[src/rtl/ex_mem_stage_reg.sv]
// EX/MEM pipeline register with a 2-entry skid buffer and valid/ready handshake.
// in_ready is registered state (NOT skid valid), so out_ready never reaches it combinationally.
module ex_mem_stage_reg #(
  parameter int DATA_W = 32,
  parameter int REG_W  = 5
) (
  input  logic              clk,
  input  logic              rst,
  input  logic              in_valid,
  output logic              in_ready,
  input  logic              flush,
  input  logic [1:0]        wb_ctl_in,
  input  logic [2:0]        m_ctl_in,
  input  logic [DATA_W-1:0] add_result_in,
  input  logic              alu_zero_in,
  input  logic [DATA_W-1:0] alu_result_in,
  input  logic [DATA_W-1:0] rdata2_in,
  input  logic [REG_W-1:0]  wreg_in,
  output logic              out_valid,
  input  logic              out_ready,
  output logic [1:0]        wb_ctl_out,
  output logic [2:0]        m_ctl_out,
  output logic [DATA_W-1:0] add_result_out,
  output logic              alu_zero_out,
  output logic [DATA_W-1:0] alu_result_out,
  output logic [DATA_W-1:0] rdata2_out,
  output logic [REG_W-1:0]  wreg_out,
  output logic              pcsrc_out
);

  typedef struct packed {
    logic [1:0]        wb;
    logic [2:0]        m;
    logic [DATA_W-1:0] add;
    logic              zero;
    logic [DATA_W-1:0] alu;
    logic [DATA_W-1:0] rd2;
    logic [REG_W-1:0]  wreg;
  } entry_t;

  entry_t main_q, main_d, skid_q, skid_d, in_e;
  logic   main_vld_q, main_vld_d, skid_vld_q, skid_vld_d;
  logic   accept;

  assign in_e = '{wb: wb_ctl_in, m: m_ctl_in, add: add_result_in, zero: alu_zero_in,
                  alu: alu_result_in, rd2: rdata2_in, wreg: wreg_in};

  assign in_ready = ~skid_vld_q;
  assign accept   = in_valid & ~skid_vld_q;

  always_comb begin
    main_d     = main_q;
    skid_d     = skid_q;
    main_vld_d = main_vld_q;
    skid_vld_d = skid_vld_q;
    if (flush) begin
      // Data fields keep their last value; only the valid bits are dropped.
      main_vld_d = 1'b0;
      skid_vld_d = 1'b0;
    end else if (!main_vld_q || out_ready) begin
      if (skid_vld_q) begin
        main_d     = skid_q;
        main_vld_d = 1'b1;
        skid_vld_d = 1'b0;
      end else if (accept) begin
        main_d     = in_e;
        main_vld_d = 1'b1;
      end else begin
        main_vld_d = 1'b0;
      end
    end else if (accept) begin
      skid_d     = in_e;
      skid_vld_d = 1'b1;
    end
  end

  always_ff @(posedge clk or posedge rst) begin
    if (rst) begin
      main_q     <= '0;
      skid_q     <= '0;
      main_vld_q <= 1'b0;
      skid_vld_q <= 1'b0;
    end else begin
      main_q     <= main_d;
      skid_q     <= skid_d;
      main_vld_q <= main_vld_d;
      skid_vld_q <= skid_vld_d;
    end
  end

  // Control fields read as a bubble whenever the main entry is empty.
  assign out_valid      = main_vld_q;
  assign wb_ctl_out     = main_vld_q ? main_q.wb : 2'b00;
  assign m_ctl_out      = main_vld_q ? main_q.m  : 3'b000;
  assign add_result_out = main_q.add;
  assign alu_zero_out   = main_q.zero;
  assign alu_result_out = main_q.alu;
  assign rdata2_out     = main_q.rd2;
  assign wreg_out       = main_q.wreg;
  assign pcsrc_out      = main_q.m[2] & main_q.zero & main_vld_q;

endmodule

[config.mk]
export PLATFORM = asap7
export DESIGN_NAME = ex_mem_stage_reg
export DESIGN_NICKNAME = d
export VERILOG_FILES = /design/src/rtl/ex_mem_stage_reg.sv
export SDC_FILE = /design/constraint.sdc
export NUM_CORES = 1
export LEC_CHECK = 0
export ABC_AREA = 1
export BUFFER_PORTS_ARGS = -buffer_cell BUFx2_ASAP7_75t_R
export CAP_MARGIN = 40
export CELL_PAD_IN_SITES_DETAIL_PLACEMENT = 0
export CELL_PAD_IN_SITES_GLOBAL_PLACEMENT = 2
export CORE_MARGIN = 1
export CORE_UTILIZATION = 35
export CORNER = BC
export CTS_CLUSTER_DIAMETER = 50
export DETAILED_ROUTE_END_ITERATION = 10
export GPL_TIMING_DRIVEN = 0
export PLACE_DENSITY_LB_ADDON = 0.1
export SKIP_CTS_REPAIR_TIMING = 1
export SYNTH_ARGS = -nofsm -noshare
export SYNTH_HDL_FRONTEND = slang
export SYNTH_SLANG_ARGS = --single-unit
[constraint.sdc]
# times in ps, capacitances in fF
create_clock -name clk -period 430 [get_ports clk]
set_clock_uncertainty 10 [all_clocks]
set_input_delay 0 -clock clk [delete_from_list [all_inputs] [get_ports clk]]
set_output_delay 0 -clock clk [all_outputs]
set_load 1 [all_outputs]
[asap7_excerpts/config.mk]
# Some lines of asap7/config.mk
# The design's config.mk overrides what is set with ?=.
export DONT_USE_CELLS          = *x1p*_ASAP7* *xp*_ASAP7*
export DONT_USE_CELLS          += SDF* ICG*
export IO_PLACER_H             ?= M4
export IO_PLACER_V             ?= M5
export MIN_ROUTING_LAYER       ?= M2
export MIN_CLK_ROUTING_LAYER   ?= M4
export MAX_ROUTING_LAYER       ?= M7
[asap7_excerpts/tech.lef]
# Some lines of asap7/lef/asap7_tech_1x_201209.lef
LAYER M2
  TYPE ROUTING ;
  DIRECTION HORIZONTAL ;
  WIDTH 0.018 ;
  PITCH 0.045 0.036 ;
END M2
LAYER M3
  TYPE ROUTING ;
  DIRECTION VERTICAL ;
  PITCH 0.036 ;
  WIDTH 0.018 ;
END M3
LAYER M4
  TYPE ROUTING ;
  DIRECTION HORIZONTAL ;
  PITCH 0.048 ;
  WIDTH 0.024 ;
END M4
LAYER M5
  TYPE ROUTING ;
  DIRECTION VERTICAL ;
  PITCH 0.048 ;
  WIDTH 0.024 ;
END M5
LAYER M6
  TYPE ROUTING ;
  DIRECTION HORIZONTAL ;
  PITCH 0.064 ;
  WIDTH 0.032 ;
END M6
LAYER M7
  TYPE ROUTING ;
  DIRECTION VERTICAL ;
  PITCH 0.064 ;
  WIDTH 0.032 ;
  TYPE ROUTING ;
  DIRECTION VERTICAL ;
END M7
# Some lines of asap7/lef/asap7sc7p5t_28_R_1x_220121a.lef
SITE asap7sc7p5t
  CLASS CORE ;
  SIZE 0.054 BY 0.270 ;
END asap7sc7p5t
[asap7_excerpts/setRC.tcl]
# Some lines of asap7/setRC.tcl
# kohm/um and fF/um, for estimates until the routed wires are extracted.
set_layer_rc -layer M2 -resistance 4.62311E-02 -capacitance 1.84542E-01
set_layer_rc -layer M3 -resistance 3.63251E-02 -capacitance 1.53955E-01
set_layer_rc -layer M4 -resistance 2.03083E-02 -capacitance 1.89434E-01
set_layer_rc -layer M5 -resistance 1.93005E-02 -capacitance 1.71593E-01
set_layer_rc -layer M6 -resistance 1.18619E-02 -capacitance 1.76146E-01
set_layer_rc -layer M7 -resistance 1.25311E-02 -capacitance 1.47030E-01
set_wire_rc -signal -resistance 3.23151E-02 -capacitance 1.73323E-01
set_wire_rc -clock -resistance 5.13971E-02 -capacitance 1.44549E-01
[asap7_excerpts/cells.lib]
/* Parts of the Liberty data used for synthesis and timing (excerpt, values as in the source).
   Cells: for some kinds of gate, the type with the most instances after synthesis of run 1. Some
   cells of the worst setup path after layout of run 1 are included. Delay tables are given for some
   arcs of that path. All files have the units and conditions of the first. Other cells, attributes
   and tables are omitted. */
/* asap7/lib/NLDM/asap7sc7p5t_INVBUF_RVT_FF_nldm_220122.lib.gz */
library (asap7sc7p5t_INVBUF_RVT_FF_nldm_211120) {
  delay_model : table_lookup;
  capacitive_load_unit (1,ff);
  leakage_power_unit : "1pW";
  time_unit : "1ps";
  voltage_unit : "1V";
  input_threshold_pct_fall : 50;
  input_threshold_pct_rise : 50;
  nom_temperature : 0;
  nom_voltage : 0.77;
  output_threshold_pct_fall : 50;
  output_threshold_pct_rise : 50;
  slew_lower_threshold_pct_fall : 10;
  slew_lower_threshold_pct_rise : 10;
  slew_upper_threshold_pct_fall : 90;
  slew_upper_threshold_pct_rise : 90;
  operating_conditions (PVT_0P77V_0C) {
    process : 1;
    temperature : 0;
    voltage : 0.77;
  }
  cell (BUFx2_ASAP7_75t_R) {
    area : 0.0729;
    leakage_power () {
      value : 86.9786;
    }
    pin (Y) {
      direction : output;
      function : "A";
    }
    pin (A) {
      direction : input;
      capacitance : 0.577042;
      rise_capacitance : 0.577042;
      fall_capacitance : 0.576706;
    }
  }
  cell (INVx1_ASAP7_75t_R) {
    area : 0.04374;
    leakage_power () {
      value : 32.6162;
    }
    pin (Y) {
      direction : output;
      function : "!A";
    }
    pin (A) {
      direction : input;
      capacitance : 0.683716;
      rise_capacitance : 0.683678;
      fall_capacitance : 0.683716;
    }
  }
}
/* asap7/lib/NLDM/asap7sc7p5t_OA_RVT_FF_nldm_211120.lib.gz */
library (asap7sc7p5t_OA_RVT_FF_nldm_211120) {
  lu_table_template (delay_template_7x7_x1) {
    variable_1 : input_net_transition;
    variable_2 : total_output_net_capacitance;
  }
  cell (OAI21x1_ASAP7_75t_R) {
    area : 0.11664;
    leakage_power () {
      value : 91.5746;
    }
    pin (Y) {
      direction : output;
      function : "(!A1 * !A2) + (!B)";
      timing () {
        related_pin : "A1";
        timing_sense : negative_unate;
        timing_type : combinational;
        cell_fall (delay_template_7x7_x1) {
          index_1 ("5, 10, 20, 40, 80, 160, 320");
          index_2 ("0.72, 1.44, 2.88, 5.76, 11.52, 23.04, 46.08");
          values ( \
            "5.76011, 7.29546, 10.2493, 16.0363, 27.5401, 50.4655, 96.3125", \
            "6.50992, 8.20331, 11.2231, 17.0461, 28.5725, 51.5101, 97.3531", \
            "7.56468, 9.48916, 12.9308, 18.9553, 30.5535, 53.5439, 99.3023", \
            "8.97011, 11.4134, 15.4485, 22.4005, 34.5899, 57.5673, 103.347", \
            "10.5055, 13.7112, 18.9404, 27.3377, 41.3182, 65.6091, 111.536", \
            "11.6569, 15.9235, 22.8045, 33.9155, 51.1717, 79.2584, 127.177", \
            "11.543, 17.2271, 26.591, 41.3114, 63.7565, 98.2684, 155.139" \
          );
        }
      }
    }
    pin (A1) {
      direction : input;
      capacitance : 1.23921;
      rise_capacitance : 1.23921;
      fall_capacitance : 1.22492;
    }
    pin (A2) {
      direction : input;
      capacitance : 1.07892;
      rise_capacitance : 1.07761;
      fall_capacitance : 1.07892;
    }
    pin (B) {
      direction : input;
      capacitance : 1.37889;
      rise_capacitance : 1.37827;
      fall_capacitance : 1.37889;
    }
  }
}
/* asap7/lib/NLDM/asap7sc7p5t_SIMPLE_RVT_FF_nldm_211120.lib.gz */
library (asap7sc7p5t_SIMPLE_RVT_FF_nldm_250407) {
  lu_table_template (delay_template_7x7) {
    variable_1 : input_net_transition;
    variable_2 : total_output_net_capacitance;
  }
  cell (AND2x2_ASAP7_75t_R) {
    area : 0.08748;
    pin (Y) {
      direction : output;
      function : "(A * B)";
      timing () {
        related_pin : "A";
        timing_sense : positive_unate;
        timing_type : combinational;
        cell_fall (delay_template_7x7) {
          index_1 ("5, 10, 20, 40, 80, 160, 320");
          index_2 ("1.44, 2.88, 5.76, 11.52, 23.04, 46.08, 92.16");
          values ( \
            "14.7889, 17.0451, 20.8803, 27.86, 41.3652, 68.1907, 121.715", \
            "16.4898, 18.7461, 22.5859, 29.5735, 43.0813, 69.8785, 123.438", \
            "19.8157, 22.0731, 25.917, 32.9184, 46.4411, 73.2667, 126.787", \
            "25.0816, 27.4386, 31.3662, 38.4146, 51.9648, 78.7589, 132.277", \
            "32.54, 35.0937, 39.1746, 46.3279, 59.9448, 86.7175, 140.217", \
            "43.3031, 46.1448, 50.5439, 57.8752, 71.442, 98.2539, 151.8", \
            "59.4116, 62.6412, 67.507, 75.2738, 89.032, 115.719, 169.205" \
          );
        }
      }
    }
    pin (A) {
      direction : input;
      capacitance : 0.565527;
      rise_capacitance : 0.565527;
      fall_capacitance : 0.554236;
    }
    pin (B) {
      direction : input;
      capacitance : 0.577011;
      rise_capacitance : 0.576139;
      fall_capacitance : 0.577011;
    }
  }
  cell (NAND2x1_ASAP7_75t_R) {
    area : 0.08748;
    cell_leakage_power : 73.0228;
    leakage_power () {
      value : 73.0228;
    }
    pin (Y) {
      direction : output;
      function : "(!A) + (!B)";
    }
    pin (A) {
      direction : input;
      capacitance : 1.07898;
      rise_capacitance : 1.07898;
      fall_capacitance : 1.04531;
    }
    pin (B) {
      direction : input;
      capacitance : 1.08055;
      rise_capacitance : 1.07894;
      fall_capacitance : 1.08055;
    }
  }
}
/* asap7/lib/NLDM/asap7sc7p5t_SEQ_RVT_FF_nldm_220123.lib */
library (asap7sc7p5t_SEQ_RVT_FF_nldm_220123) {
  cell (DFFASRHQNx1_ASAP7_75t_R) {
    area : 0.37908;
    leakage_power () {
      value : 190.671;
    }
    pin (QN) {
      direction : output;
      function : "IQN";
    }
    pin (CLK) {
      direction : input;
      capacitance : 0.503152;
      rise_capacitance : 0.503152;
      fall_capacitance : 0.502958;
    }
    pin (D) {
      direction : input;
      capacitance : 0.623429;
      rise_capacitance : 0.623429;
      fall_capacitance : 0.620511;
    }
    pin (RESETN) {
      direction : input;
      capacitance : 0.802909;
      rise_capacitance : 0.802909;
      fall_capacitance : 0.800303;
    }
    pin (SETN) {
      direction : input;
      capacitance : 1.16446;
      rise_capacitance : 1.16211;
      fall_capacitance : 1.16446;
    }
    ff (IQN,IQNN) {
      clear : "!SETN";
      clocked_on : "CLK";
      next_state : "!D";
      preset : "!RESETN";
    }
  }
}
The excerpt's cells in the synthesized netlist of run 1
{"lib_cell": "OAI21x1", "n": 322, "area_um2": 37.558}
{"lib_cell": "INVx1", "n": 219, "area_um2": 9.579}
{"lib_cell": "DFFASRHQNx1", "n": 216, "area_um2": 81.881}
{"lib_cell": "NAND2x1", "n": 216, "area_um2": 18.896}
{"lib_cell": "BUFx2", "n": 194, "area_um2": 14.143}
{"lib_cell": "AND2x2", "n": 3, "area_um2": 0.262}
{"lib_cell": "other types (11)", "n": 238, "area_um2": 30.414}
{"lib_cell": "total", "n": 1408, "area_um2": 192.733}

Cell delays on the worst setup path of the routed design of run 1
With extracted wires. A load is pins plus wire; the timer also models wire resistance, so a delay can differ from the table's value at that load.
{"block": "layout_path_start", "path_kind": "register to register", "launch_clock_arrival_ps": 62.3}
{"lib_cell": "DFFASRHQNx1", "arc": "CLK->QN", "edge_in_out": "rise->fall", "wire_delay_in_ps": 0.0, "input_slew_ps": 13.0, "fanout": 2, "load_cap_fF": 2.26, "cell_delay_ps": 46.3, "out_arrival_ps": 108.5}
{"lib_cell": "BUFx2", "arc": "A->Y", "edge_in_out": "fall->fall", "wire_delay_in_ps": 0.1, "input_slew_ps": 24.2, "fanout": 10, "load_cap_fF": 9.22, "cell_delay_ps": 28.9, "out_arrival_ps": 137.5}
{"lib_cell": "AND2x2", "arc": "A->Y", "edge_in_out": "fall->fall", "wire_delay_in_ps": 0.8, "input_slew_ps": 27.7, "fanout": 1, "load_cap_fF": 0.64, "cell_delay_ps": 20.6, "out_arrival_ps": 158.9}
{"lib_cell": "BUFx2", "arc": "A->Y", "edge_in_out": "fall->fall", "wire_delay_in_ps": 0.0, "input_slew_ps": 5.9, "fanout": 9, "load_cap_fF": 11.44, "cell_delay_ps": 25.2, "out_arrival_ps": 184.1}
{"lib_cell": "INVx2", "arc": "A->Y", "edge_in_out": "fall->rise", "wire_delay_in_ps": 2.4, "input_slew_ps": 34.5, "fanout": 8, "load_cap_fF": 10.89, "cell_delay_ps": 26.1, "out_arrival_ps": 212.6}
{"lib_cell": "BUFx3", "arc": "A->Y", "edge_in_out": "rise->rise", "wire_delay_in_ps": 0.9, "input_slew_ps": 41.5, "fanout": 10, "load_cap_fF": 13.82, "cell_delay_ps": 31.0, "out_arrival_ps": 244.5}
{"lib_cell": "BUFx3", "arc": "A->Y", "edge_in_out": "rise->rise", "wire_delay_in_ps": 1.2, "input_slew_ps": 32.8, "fanout": 10, "load_cap_fF": 14.78, "cell_delay_ps": 29.2, "out_arrival_ps": 274.8}
{"lib_cell": "OAI21x1", "arc": "A1->Y", "edge_in_out": "rise->fall", "wire_delay_in_ps": 4.5, "input_slew_ps": 37.6, "fanout": 1, "load_cap_fF": 1.14, "cell_delay_ps": 10.2, "out_arrival_ps": 289.5}
{"lib_cell": "NAND2x1", "arc": "A->Y", "edge_in_out": "fall->rise", "wire_delay_in_ps": 0.1, "input_slew_ps": 14.8, "fanout": 1, "load_cap_fF": 0.62, "cell_delay_ps": 10.5, "out_arrival_ps": 300.1}
{"lib_cell": "BUFx2", "arc": "A->Y", "edge_in_out": "rise->rise", "wire_delay_in_ps": 0.0, "input_slew_ps": 10.8, "fanout": 1, "load_cap_fF": 0.79, "cell_delay_ps": 13.5, "out_arrival_ps": 313.7}
{"block": "layout_path_end", "arrival_time_ps": 313.8, "t_required_ps": 467.6, "path_slack_ps": 153.8}

==> reports/metrics.csv, run 1 <==
stage,metric,value,unit
synthesis,Post-synth top flop,DFFASRHQNx1,
detailed_routing,first drt pass iteration count,3,
worst_setup_path,crit-path most repeated cell,BUFx2,
synthesis,dominant cells by area after synthesis,"DFFASRHQNx1, OAI21x1, NAND2x1",
sta,worst-margin pin slew,94.71,ps
die,Die Width,25.47,µm
clock_network,clock sink total,216,
grt,first-pass GRT wire length,7136,µm
finish,Filler Cell Count,3069,
power_and_ir_drop,internal power,0.001636,W
power_and_ir_drop,combinational fraction of design power,36.3,%
finish,fin cells,2456,
worst_setup_path,Setup CP Type,register to register,
worst_setup_path,crit-path cells,BUFx2 > AND2x2 > BUFx2 > INVx2 > BUFx3 > BUFx3 > OAI21x1 > NAND2x1 > BUFx2,
sta,final hold vios,215,
power_and_ir_drop,Net Sw Frac,34.14,%
grt,Top Usage Layer GRT,M2,
grt,M2 Track Usage GR,21.48,%
worst_setup_path,CP Capture Type,register,
placement,PortBufs,221,
clock_network,CTS tree,built,
worst_setup_path,Worst EP required,468,ps
sta,unrepaired setup endpoints after global routing,false,
detailed_routing,WL M4,300,µm
power_and_ir_drop,clock share of power,27.3,%
placement,number of placed cells counting well taps,2021,
finish,share of layout cells above drive strength 1,42.95,%
clock_network,clk root buf,BUFx8,
die,row cnt,86,
clock_network,CTS buffer count,15,
synthesis,Cells after Synth,1408,
die,starting density of the core,35.42,%
power_and_ir_drop,Psw,0.0008478,W
synthesis,synth cell count leaders,"OAI21x1, INVx1, DFFASRHQNx1, NAND2x1, BUFx2",
sta,"Setup violations, final",0,
die,core footprint,544.2,µm²
clock_network,Worst-path clk slew,13,ps
sta,relative slew slack,70.40,%
synthesis,synth unique cells,17,
clock_network,Worst-Skew Late Latency,64,ps
grt,M3 track demand over resource,17.41,%
status,failing checks,hold timing,
finish,ANT cells,0,
synthesis,Syn. warnings,1,
detailed_routing,routed vias/inst,6.061,
detailed_routing,M3 wire length,2410,µm
grt,GR Util M4,1.988,%
grt,GR Overflow Total,0,
power_and_ir_drop,Peak VDD IR,0.003573,V
grt,vias in the first global route,12431,
synthesis,Mapped Area,192.7,µm²
detailed_routing,1st-iter DRT viols,144,
worst_setup_path,"delay-heaviest family, CP",buffers and inverters,
worst_setup_path,Critical-path top delay cell,DFFASRHQNx1,
placement,Final HPWL DP,3397,µm
worst_setup_path,Critical Path AT,314,ps
finish,final-stage net count,2388,
sta,fin crit share,64.23,%
sta,Peak Freq,3621,MHz
power_and_ir_drop,LEAKAGE,129.1,nW
grt,GRT Total Usage,8.721,%
status,status,"finished, violations left",
detailed_routing,WL M2,2043,µm
worst_setup_path,startpoint class of the critical path,register,
die,Die Height,25.47,µm
worst_setup_path,Bufs and invs on worst path,6,
synthesis,most frequent cell after synthesis,OAI21x1,
detailed_routing,vias post-DR,14886,
worst_setup_path,worst stage delay on the critical path,46,ps
die,Ports,222,
placement,Final GP Congestion,0.5379,
synthesis,Mean Syn Cell Area,0.1369,µm²
clock_network,htree depth,1,
grt,largest net degree at the start of global routing,47,
power_and_ir_drop,pwr dens,9513,nW/µm²
synthesis,top-area cell type share of the netlist area,42.48,%
sta,WHS,-54.36,ps
flow_run,Max-Cap Viols,0,
sta,Pins Over Slew Limit,0,
finish,Area Overhead vs Synth,35.46,%
detailed_routing,Post-DRT Antenna Nets,0,
detailed_routing,DR WL/cell,1.996,µm
worst_setup_path,Worst Path Max Fanout,10,
die,die area,648.5,µm²
synthesis,Synth area leader,DFFASRHQNx1,
detailed_routing,DRC violations left,0,
power_and_ir_drop,sequential cell fraction of total power,36.4,%
hold_path,Hold Crit Class,input pin to register,
clock_network,Clock Path Buffers,3,
synthesis,register bit count reported by yosys,216,
detailed_routing,Total Wirelength,4902,µm
synthesis,Post-synth ARST share,100.0,%
synthesis,"Seq/Total Area, Yosys",42.48,%
sta,fin crit period,276.2,ps
power groups by stage:
stage | logic, W | clock network (W) | registers (W)
after floorplan | 0.000591 | 0 | 0.000920
after global placement | 0.000757 | 0 | 0.000932
after detailed placement | 0.000768 | 0 | 0.000919
after CTS | 0.000771 | 0.000691 | 0.000905
after global routing | 0.000953 | 0.000712 | 0.000913
final | 0.000900 | 0.000679 | 0.000904
layer usage:
layer | part of all wire (%) | vias to the layer above
M3 | 49 | 556
M1 | - | 5860
M7 | 0 | -
M6 | 0 | 0
M4 | 6.1 | 145
M5 | 3.0 | 0
M2 | 42 | 8325
cell families after synthesis:
logic type | synth area share (%)
AO/OA/AOI/OAI | 25.21
buffers and inverters | 13.00
flip-flops | 42.48
other | 0.02269
AND/OR/NAND/NOR | 19.28
worst register-to-register path, stage by stage, from the launching register on:
cell and delay (ps):
DFFASRHQNx1 46, BUFx2 29, AND2x2 21, BUFx2 25, INVx2 28, BUFx3 32
BUFx3 30, OAI21x1 15, NAND2x1 11, BUFx2 14
cells in the final DEF, fill, tap and decap left out, drive strengths merged:
cell type / n
AND2: 3
AOI21: 1
BUF: 866
CKINVDC: 1
DFFASRHQN: 216
INV: 221
NAND2: 217
NAND3: 107
NOR2: 6
NOR3: 1
OA21: 107
OAI21: 322
TIEHI: 216
flip-flops by register name (all words and copies together) (netlist names):
register	cells
skid_vld_q	1
add_result_out	32
skid_q	107
out_valid	1
rdata2_out	32
wreg_out	5
alu_zero_out	1
alu_result_out	32
main_q	5
metrics by stage:
| step | TNS, ps | total power, W | utilization (%) | cell area, µm² | setup WS (ps) |
|---|---|---|---|---|---|
| 6_report | 0 | 0.002484 | 47.98 | 261.1 | 153.8 |
| 5_1_grt | 0 | 0.002578 | 47.98 | 261.1 | 146.3 |
| 4_1_cts | 0 | 0.002367 | 42.48 | 231.2 | 166.8 |
| 3_5_place_dp | 0 | 0.001687 | 41.33 | 224.9 | 171.1 |
| 3_3_place_gp | -31898 | 0.001689 | 41.03 | 223.3 | -165.4 |
| 2_1_floorplan | 0 | 0.001511 | - | 202.1 | 10.59 |
area by class of cell:
| class | count | area [µm²] | area share, % |
|---|---|---|---|
| Multi-Input combinational cell | 764 | 85.75 | 32.84 |
| Timing Repair Buffer | 636 | 47.60 | 18.23 |
| Clock inverter | 2 | 0.4957 | 0.1899 |
| Clock buffer | 23 | 5.803 | 2.223 |
| Tap cell | 172 | 5.016 | 1.921 |
| Tie cell | 216 | 9.448 | 3.619 |
| Buffer | 207 | 15.43 | 5.908 |
| Sequential cell | 216 | 81.88 | 31.36 |
| Inverter | 220 | 9.667 | 3.702 |
path summary, 6_finish.rpt:
check	start	slack (ps)	to	cells after the start
worst min-delay path	rdata2_in[10]	-54	skid_q[15]	3
min in group asynchronous	rst	7	add_result_out[29]	8
worst min register to register	add_result_out[23]	34	add_result_out[23]	3
worst max-delay path	skid_vld_q	154	skid_q[9]	9
max in group asynchronous	rst	271	alu_result_out[26]	10
worst max register to register	skid_vld_q	154	skid_q[9]	9
Power figures use the tool's default switching activity.
==> run 2: changes to the inputs <==
- clock period: 430 -> 240 ps (I/O delays scaled with it)
==> run 2 against run 1 <==
The flow still finishes with violations (hold timing). Critical path depth down 1. First-iteration DRC count up 31%. Largest power group unchanged. Sequential share of layout area increased by 0.12 points. Hold slack improved by 7.4 ps. Setup slack lost 150 ps. Combinational power up 68%. Design area shrank 0.37%. Wire length shrank 0.18%. Global-route usage down 0.074 points. Register-to-register slack lost 150 ps. Core utilization is 0.18 points lower. Largest cell class unchanged. Fmax grew 18%.
==> reports/metrics.csv, run 2 (same netlist as run 1, synthesis figures left out) <==
stage,metric,value,unit,change
die,core footprint,544.2,µm²,unchanged
finish,Largest register FFs,107,,unchanged
worst_setup_path,Critical Path AT,271,ps,was 314 ps
detailed_routing,DR WL/cell,1.996,µm,about the same
grt,vias in the first global route,12376,,was 12.43k
hold_path,Hold Crit Class,input pin to register,,unchanged
clock_network,Worst-Skew Late Latency,65,ps,was 64 ps
worst_setup_path,crit-path most repeated cell,BUFx4f,,was BUFx2
clock_network,clock sink total,216,,unchanged
power_and_ir_drop,pwr dens,16230,nW/µm²,was 9513 nW/µm²
worst_setup_path,Worst EP required,278,ps,was 468 ps
finish,Filler Cell Count,3090,,was 3069
placement,pre-CTS WS,-22.22,ps,was 171.1 ps
die,Die Height,25.47,µm,unchanged
placement,Final HPWL DP,3338,µm,was 3397 µm
detailed_routing,WL M4,322,µm,was 300 µm
power_and_ir_drop,Peak VDD IR,0.006280,V,was 0.003573 V
detailed_routing,WL M2,2027,µm,was 2043 µm
die,Die Width,25.47,µm,unchanged
sta,setup tns final,0,ps,unchanged
clock_network,CTS buffer count,14,,was 15
finish,share of layout cells above drive strength 1,42.89,%,was 42.95%
clock_network,htree depth,1,,unchanged
finish,FF/Latch Area,81.88,µm²,unchanged
placement,Final GP Congestion,0.5393,,was 0.5379
worst_setup_path,Worst Path Max Fanout,10,,unchanged
sta,"Setup violations, final",0,,unchanged
status,failing checks,hold timing,,unchanged
detailed_routing,routed vias/inst,6.110,,was 6.061
sta,unrepaired setup endpoints after global routing,true,,was false
worst_setup_path,Critical-path top delay cell,DFFASRHQNx1,,unchanged
placement,PortBufs,221,,unchanged
sta,final hold vios,142,,was 215
finish,most frequent cells in the layout,"BUFx2, OAI21x1, INVx1",,unchanged
finish,Largest Register,skid_q,,unchanged
worst_setup_path,worst stage delay on the critical path,41,ps,was 46 ps
sta,fin crit period,233.2,ps,was 276.2 ps
finish,Multi-input gate area,85.88,µm²,was 85.75 µm²
detailed_routing,Total Wirelength,4893,µm,was 4902 µm
die,Ports,222,,unchanged
grt,GRT Total Usage,8.646,%,was 8.721%
worst_setup_path,crit-path cells,BUFx4f > NOR2x1 > BUFx4f > NAND2x2 > NAND2x1 > BUFx4f > BUFx2 > OAI21x1,,was BUFx2 > AND2x2 > BUFx2 > INVx2 > BUFx3 > BUFx3 > OAI21x1 > NAND2x1 > BUFx2
detailed_routing,DRC violations left,0,,unchanged
clock_network,CTS tree,built,,unchanged
grt,largest net degree at the start of global routing,80,,was 47
worst_setup_path,Setup CP Type,register to register,,unchanged
sta,Pins Over Slew Limit,0,,unchanged
die,die area,648.5,µm²,unchanged
sta,WHS,-46.93,ps,was -54.36 ps
finish,final-stage net count,2387,,was 2388
clock_network,Clock Path Buffers,3,,unchanged
worst_setup_path,CP Capture Type,register,,unchanged
detailed_routing,Post-DRT Antenna Nets,0,,unchanged
detailed_routing,M3 wire length,2393,µm,was 2410 µm
grt,first-pass GRT wire length,7057,µm,was 7136 µm
status,status,"finished, violations left",,unchanged
flow_run,Max-Cap Viols,0,,unchanged
detailed_routing,1st-iter DRT viols,189,,was 144
finish,Area Overhead vs Synth,34.96,%,was 35.46%
die,starting density of the core,35.42,%,unchanged
detailed_routing,vias post-DR,14981,,was 14.89k
grt,GR Overflow Total,0,,unchanged
worst_setup_path,startpoint class of the critical path,register,,unchanged
sta,slack of the critical path,6.778,ps,was 153.8 ps
detailed_routing,first drt pass iteration count,6,,was 3
die,row cnt,86,,unchanged
sta,Peak Freq,4288,MHz,was 3621 MHz
clock_network,Worst-path clk slew,15,ps,was 13 ps
power_and_ir_drop,LEAKAGE,126.5,nW,was 129.1 nW
finish,ANT cells,0,,unchanged
finish,"leading cell type in the layout, fill and taps excluded",BUFx2,,unchanged
clock_network,clk root buf,BUFx8,,unchanged
sta,fin crit share,97.18,%,was 64.23%
sta,relative slew slack,33.11,%,was 70.40%
sta,worst-margin pin slew,214.1,ps,was 94.71 ps
## run 2: changes by cell type in the layout (fill, tap and decap cells not counted), moves of 2 or more
cell     before  now
BUFx6f        1    5
BUFx16f      17   14
BUFx3         9   18
BUFx2       827  815
BUFx12        4    1
BUFx4f        3    5
## run 2: area by class of cell
class                   instances  area share (%)
plain buffers                 206           6.121
clock buffers                  21           1.990
inverters                     220           3.739
multi-input cells             764           33.02
flip-flops and latches        216           31.48
well taps                     172           1.928
tie cells                     216           3.632
repair buffers                637           18.09
## run 2: critical path, delay by kind of cell (launching register included)
family | cells | cell delay (ps)
buf+inv | 4 | 98
simple gates | 3 | 42
flops | 1 | 41
compound gates | 1 | 16
## run 2: where the power goes
group	switching [W]	internal [W]	total [W]
Combinational	0.000831	0.000682	0.00151
Sequential	0.000129	0.00149	0.00162
Clock	0.000497	0.000592	0.00109
Total	0.00146	0.00276	0.00422
## run 2: worst paths after layout
kind	start	to	slack, ps	depth (start not counted)
worst max-delay path	out_valid	wreg_out[3]	7	8
worst min register to register	rdata2_out[11]	rdata2_out[11]	34	3
min in group asynchronous	rst	add_result_out[28]	11	8
worst min-delay path	flush	skid_vld_q	-47	3
max in group asynchronous	rst	wreg_out[3]	116	8
worst max register to register	out_valid	wreg_out[3]	7	8
## run 2: layer usage
metal,part of all wire (%),up-vias,GRT usage [%]
M7,0,-,0
M6,0,0,0
M5,3.1,0,2.153
M4,6.6,147,1.750
M3,49,576,17.03
M2,41,8404,21.38
M1,-,5854,-
## run 2: per-stage QoR
stage | power (W) | std cells | hold slack (ps) | util, % | instance area [µm²]
4_1_cts | 0.004104 | 2039 | -61.88 | 42.11 | 229.1
5_1_grt | 0.004384 | 2452 | -46.41 | 47.80 | 260.1
2_1_floorplan | 0.002698 | 1623 | -6.351 | - | 202.2
6_report | 0.004221 | 2452 | -46.93 | 47.80 | 260.1
3_5_place_dp | 0.003014 | 2018 | 9.086 | 41.16 | 224.0
3_3_place_gp | 0.003012 | 2016 | 9.127 | 41.03 | 223.3
==> run 3: changes to the inputs <==
==> constraint.sdc (replaced) <==
# times in ps, capacitances in fF
create_clock -name clk -period 240 [get_ports clk]
set_clock_uncertainty 10 [all_clocks]
set_input_delay 24 -clock clk [delete_from_list [all_inputs] [get_ports clk]]
set_output_delay 24 -clock clk [all_outputs]
set_load 1 [all_outputs]
==> run 3 against run 2 <==
The run now ends clean. Final cell count shrank 2.1%. First-iteration DRC count increased by 12%. Via count down 0.90%. Clock power hardly changed. Combinational power down 3%. Sequential cell count unchanged. Fmax decreased by 0.45%. Core utilization down 0.70 points. Sequential share of layout area grew 0.47 points. Register-to-register slack is essentially flat. Setup slack got worse by 1.0 ps. Critical path depth stayed put. Largest power group unchanged.
==> reports/metrics.csv, run 3 (same netlist as run 1, synthesis figures left out) <==
stage,metric,value,unit,change
flow_run,Max-Cap Viols,0,,unchanged
die,Die Width,25.47,µm,unchanged
detailed_routing,Post-DRT Antenna Nets,0,,unchanged
placement,Final GP Congestion,0.5393,,unchanged
hold_path,HP Start,add_result_in[18],,was flush
sta,final hold vios,0,,was 142
placement,Final HPWL DP,3338,µm,unchanged
clock_network,CTS tree,built,,unchanged
worst_setup_path,Worst Path Max Fanout,10,,unchanged
detailed_routing,1st-iter DRT viols,212,,was 189
grt,largest net degree at the start of global routing,80,,unchanged
finish,fin cells,2400,,was 2452
worst_setup_path,startpoint class of the critical path,register,,unchanged
grt,first-pass GRT wire length,7057,µm,unchanged
worst_setup_path,crit-path cells,BUFx4f > NOR2x1 > BUFx4f > NAND2x2 > NAND2x1 > BUFx4f > BUFx2 > OAI21x1,,unchanged
detailed_routing,first drt pass iteration count,5,,was 6
detailed_routing,DR WL/cell,2.027,µm,was 1.996 µm
worst_setup_path,crit-path most repeated cell,BUFx4f,,unchanged
die,Die Height,25.47,µm,unchanged
grt,GRT Total Usage,8.646,%,unchanged
sta,WHS,0.6999,ps,was -46.93 ps
placement,number of placed cells counting well taps,2018,,unchanged
die,starting density of the core,35.42,%,unchanged
sta,"Setup violations, final",0,,unchanged
finish,final-stage net count,2335,,was 2387
finish,share of layout cells above drive strength 1,41.56,%,was 42.89%
sta,fin crit period,234.3,ps,was 233.2 ps
grt,vias in the first global route,12376,,unchanged
detailed_routing,Total Wirelength,4865,µm,was 4893 µm
finish,"leading cell type in the layout, fill and taps excluded",BUFx2,,unchanged
finish,most frequent cells in the layout,"BUFx2, OAI21x1, INVx1",,unchanged
sta,Pins Over Slew Limit,0,,unchanged
sta,unrepaired setup endpoints after global routing,true,,unchanged
finish,Largest register FFs,107,,unchanged
sta,relative slew slack,47.82,%,was 33.11%
die,die area,648.5,µm²,unchanged
clock_network,clock sink total,216,,unchanged
sta,fin crit share,97.61,%,was 97.18%
clock_network,Clock Path Buffers,3,,unchanged
worst_setup_path,Critical-path top delay cell,DFFASRHQNx1,,unchanged
finish,finished layout cell area,256.3,µm²,was 260.1 µm²
finish,Area Overhead vs Synth,32.99,%,was 34.96%
finish,ANT cells,0,,unchanged
grt,GR Overflow Total,0,,unchanged
die,Ports,222,,unchanged
sta,slack of the critical path,5.734,ps,was 6.778 ps
clock_network,CTS buffer count,14,,unchanged
status,status,finished clean,,"was finished, violations left"
power_and_ir_drop,LEAKAGE,125.1,nW,was 126.5 nW
hold_path,Hold Crit Class,input pin to register,,unchanged
worst_setup_path,Worst EP required,278,ps,about the same
detailed_routing,vias post-DR,14846,,was 14.98k
die,core footprint,544.2,µm²,unchanged
clock_network,clk root buf,BUFx8,,unchanged
detailed_routing,DRC violations left,0,,unchanged
power_and_ir_drop,pwr dens,16300,nW/µm²,was 16230 nW/µm²
sta,Peak Freq,4269,MHz,was 4288 MHz
placement,Post-DP Area,224.0,µm²,unchanged
worst_setup_path,Critical Path AT,272,ps,was 271 ps
finish,final core occ,47.10,%,was 47.80%
placement,PortBufs,221,,unchanged
detailed_routing,routed vias/inst,6.186,,was 6.110
worst_setup_path,worst reg2reg path startpoint,out_valid,,unchanged
clock_network,Worst-path clk slew,14,ps,was 15 ps
placement,pre-CTS WS,-22.22,ps,unchanged
worst_setup_path,CP Capture Type,register,,unchanged
sta,worst-margin pin slew,167.0,ps,was 214.1 ps
clock_network,Worst-Skew Late Latency,63,ps,was 65 ps
worst_setup_path,Setup CP Type,register to register,,unchanged
worst_setup_path,worst stage delay on the critical path,41,ps,about the same
worst_setup_path,Critical Path Start,out_valid,,unchanged
power_and_ir_drop,Peak VDD IR,0.006242,V,was 0.006280 V
clock_network,htree depth,1,,unchanged
finish,Largest Register,skid_q,,unchanged
die,row cnt,86,,unchanged
[run 3: changes by cell type in the layout (fill, tap and decap cells not counted)]
cell and delta:
BUFx2 -52
[run 3: metal layers]
| layer | vias up | wire length (µm) | global-route usage, % |
|---|---|---|---|
| M7 | - | 0 | 0 |
| M6 | 0 | 0 | 0 |
| M4 | 143 | 334 | 1.750 |
| M3 | 607 | 2375 | 17.03 |
| M2 | 8346 | 2011 | 21.38 |
| M1 | 5750 | - | - |
| M5 | 0 | 143 | 2.153 |
[run 3: where the power goes]
group | internal, W | switching, W
Sequential | 0.00149 | 0.000129
Combinational | 0.000652 | 0.000821
Clock | 0.000592 | 0.000495
[run 3: critical path: cells and delay by family (launching register included)]
family | cells | cell delay, ps
compound gates | 1 | 16
buf+inv | 4 | 98
flops | 1 | 41
simple gates | 3 | 42
[run 3: final cells by class]
type | instances | area, µm²
timing repair buffer | 585 | 43.27
inverter | 220 | 9.725
buffer | 206 | 15.92
sequential | 216 | 81.88
clock buffer | 21 | 5.176
fill | 3068 | 287.9
tie | 216 | 9.448
multi-input combinational | 764 | 85.88
tap | 172 | 5.016
[run 3: worst paths after layout]
kind | to | slack [ps] | cells past startpoint
max in group asynchronous | skid_q[91] | 121 | 7
min reg2reg | alu_result_out[17] | 34 | 3
max reg2reg | rdata2_out[2] | 6 | 8
min in group asynchronous | skid_q[31] | 9 | 6
min | add_result_out[18] | 0.7 | 6
max | rdata2_out[2] | 6 | 8
[run 3: through the flow]
step | total power [W] | setup TNS [ps]
5_1_grt | 0.004341 | -26.70
4_1_cts | 0.004104 | -1263
2_1_floorplan | 0.002698 | 0
6_report | 0.004179 | 0
3_5_place_dp | 0.003014 | -921.9
3_3_place_gp | 0.003012 | -20051
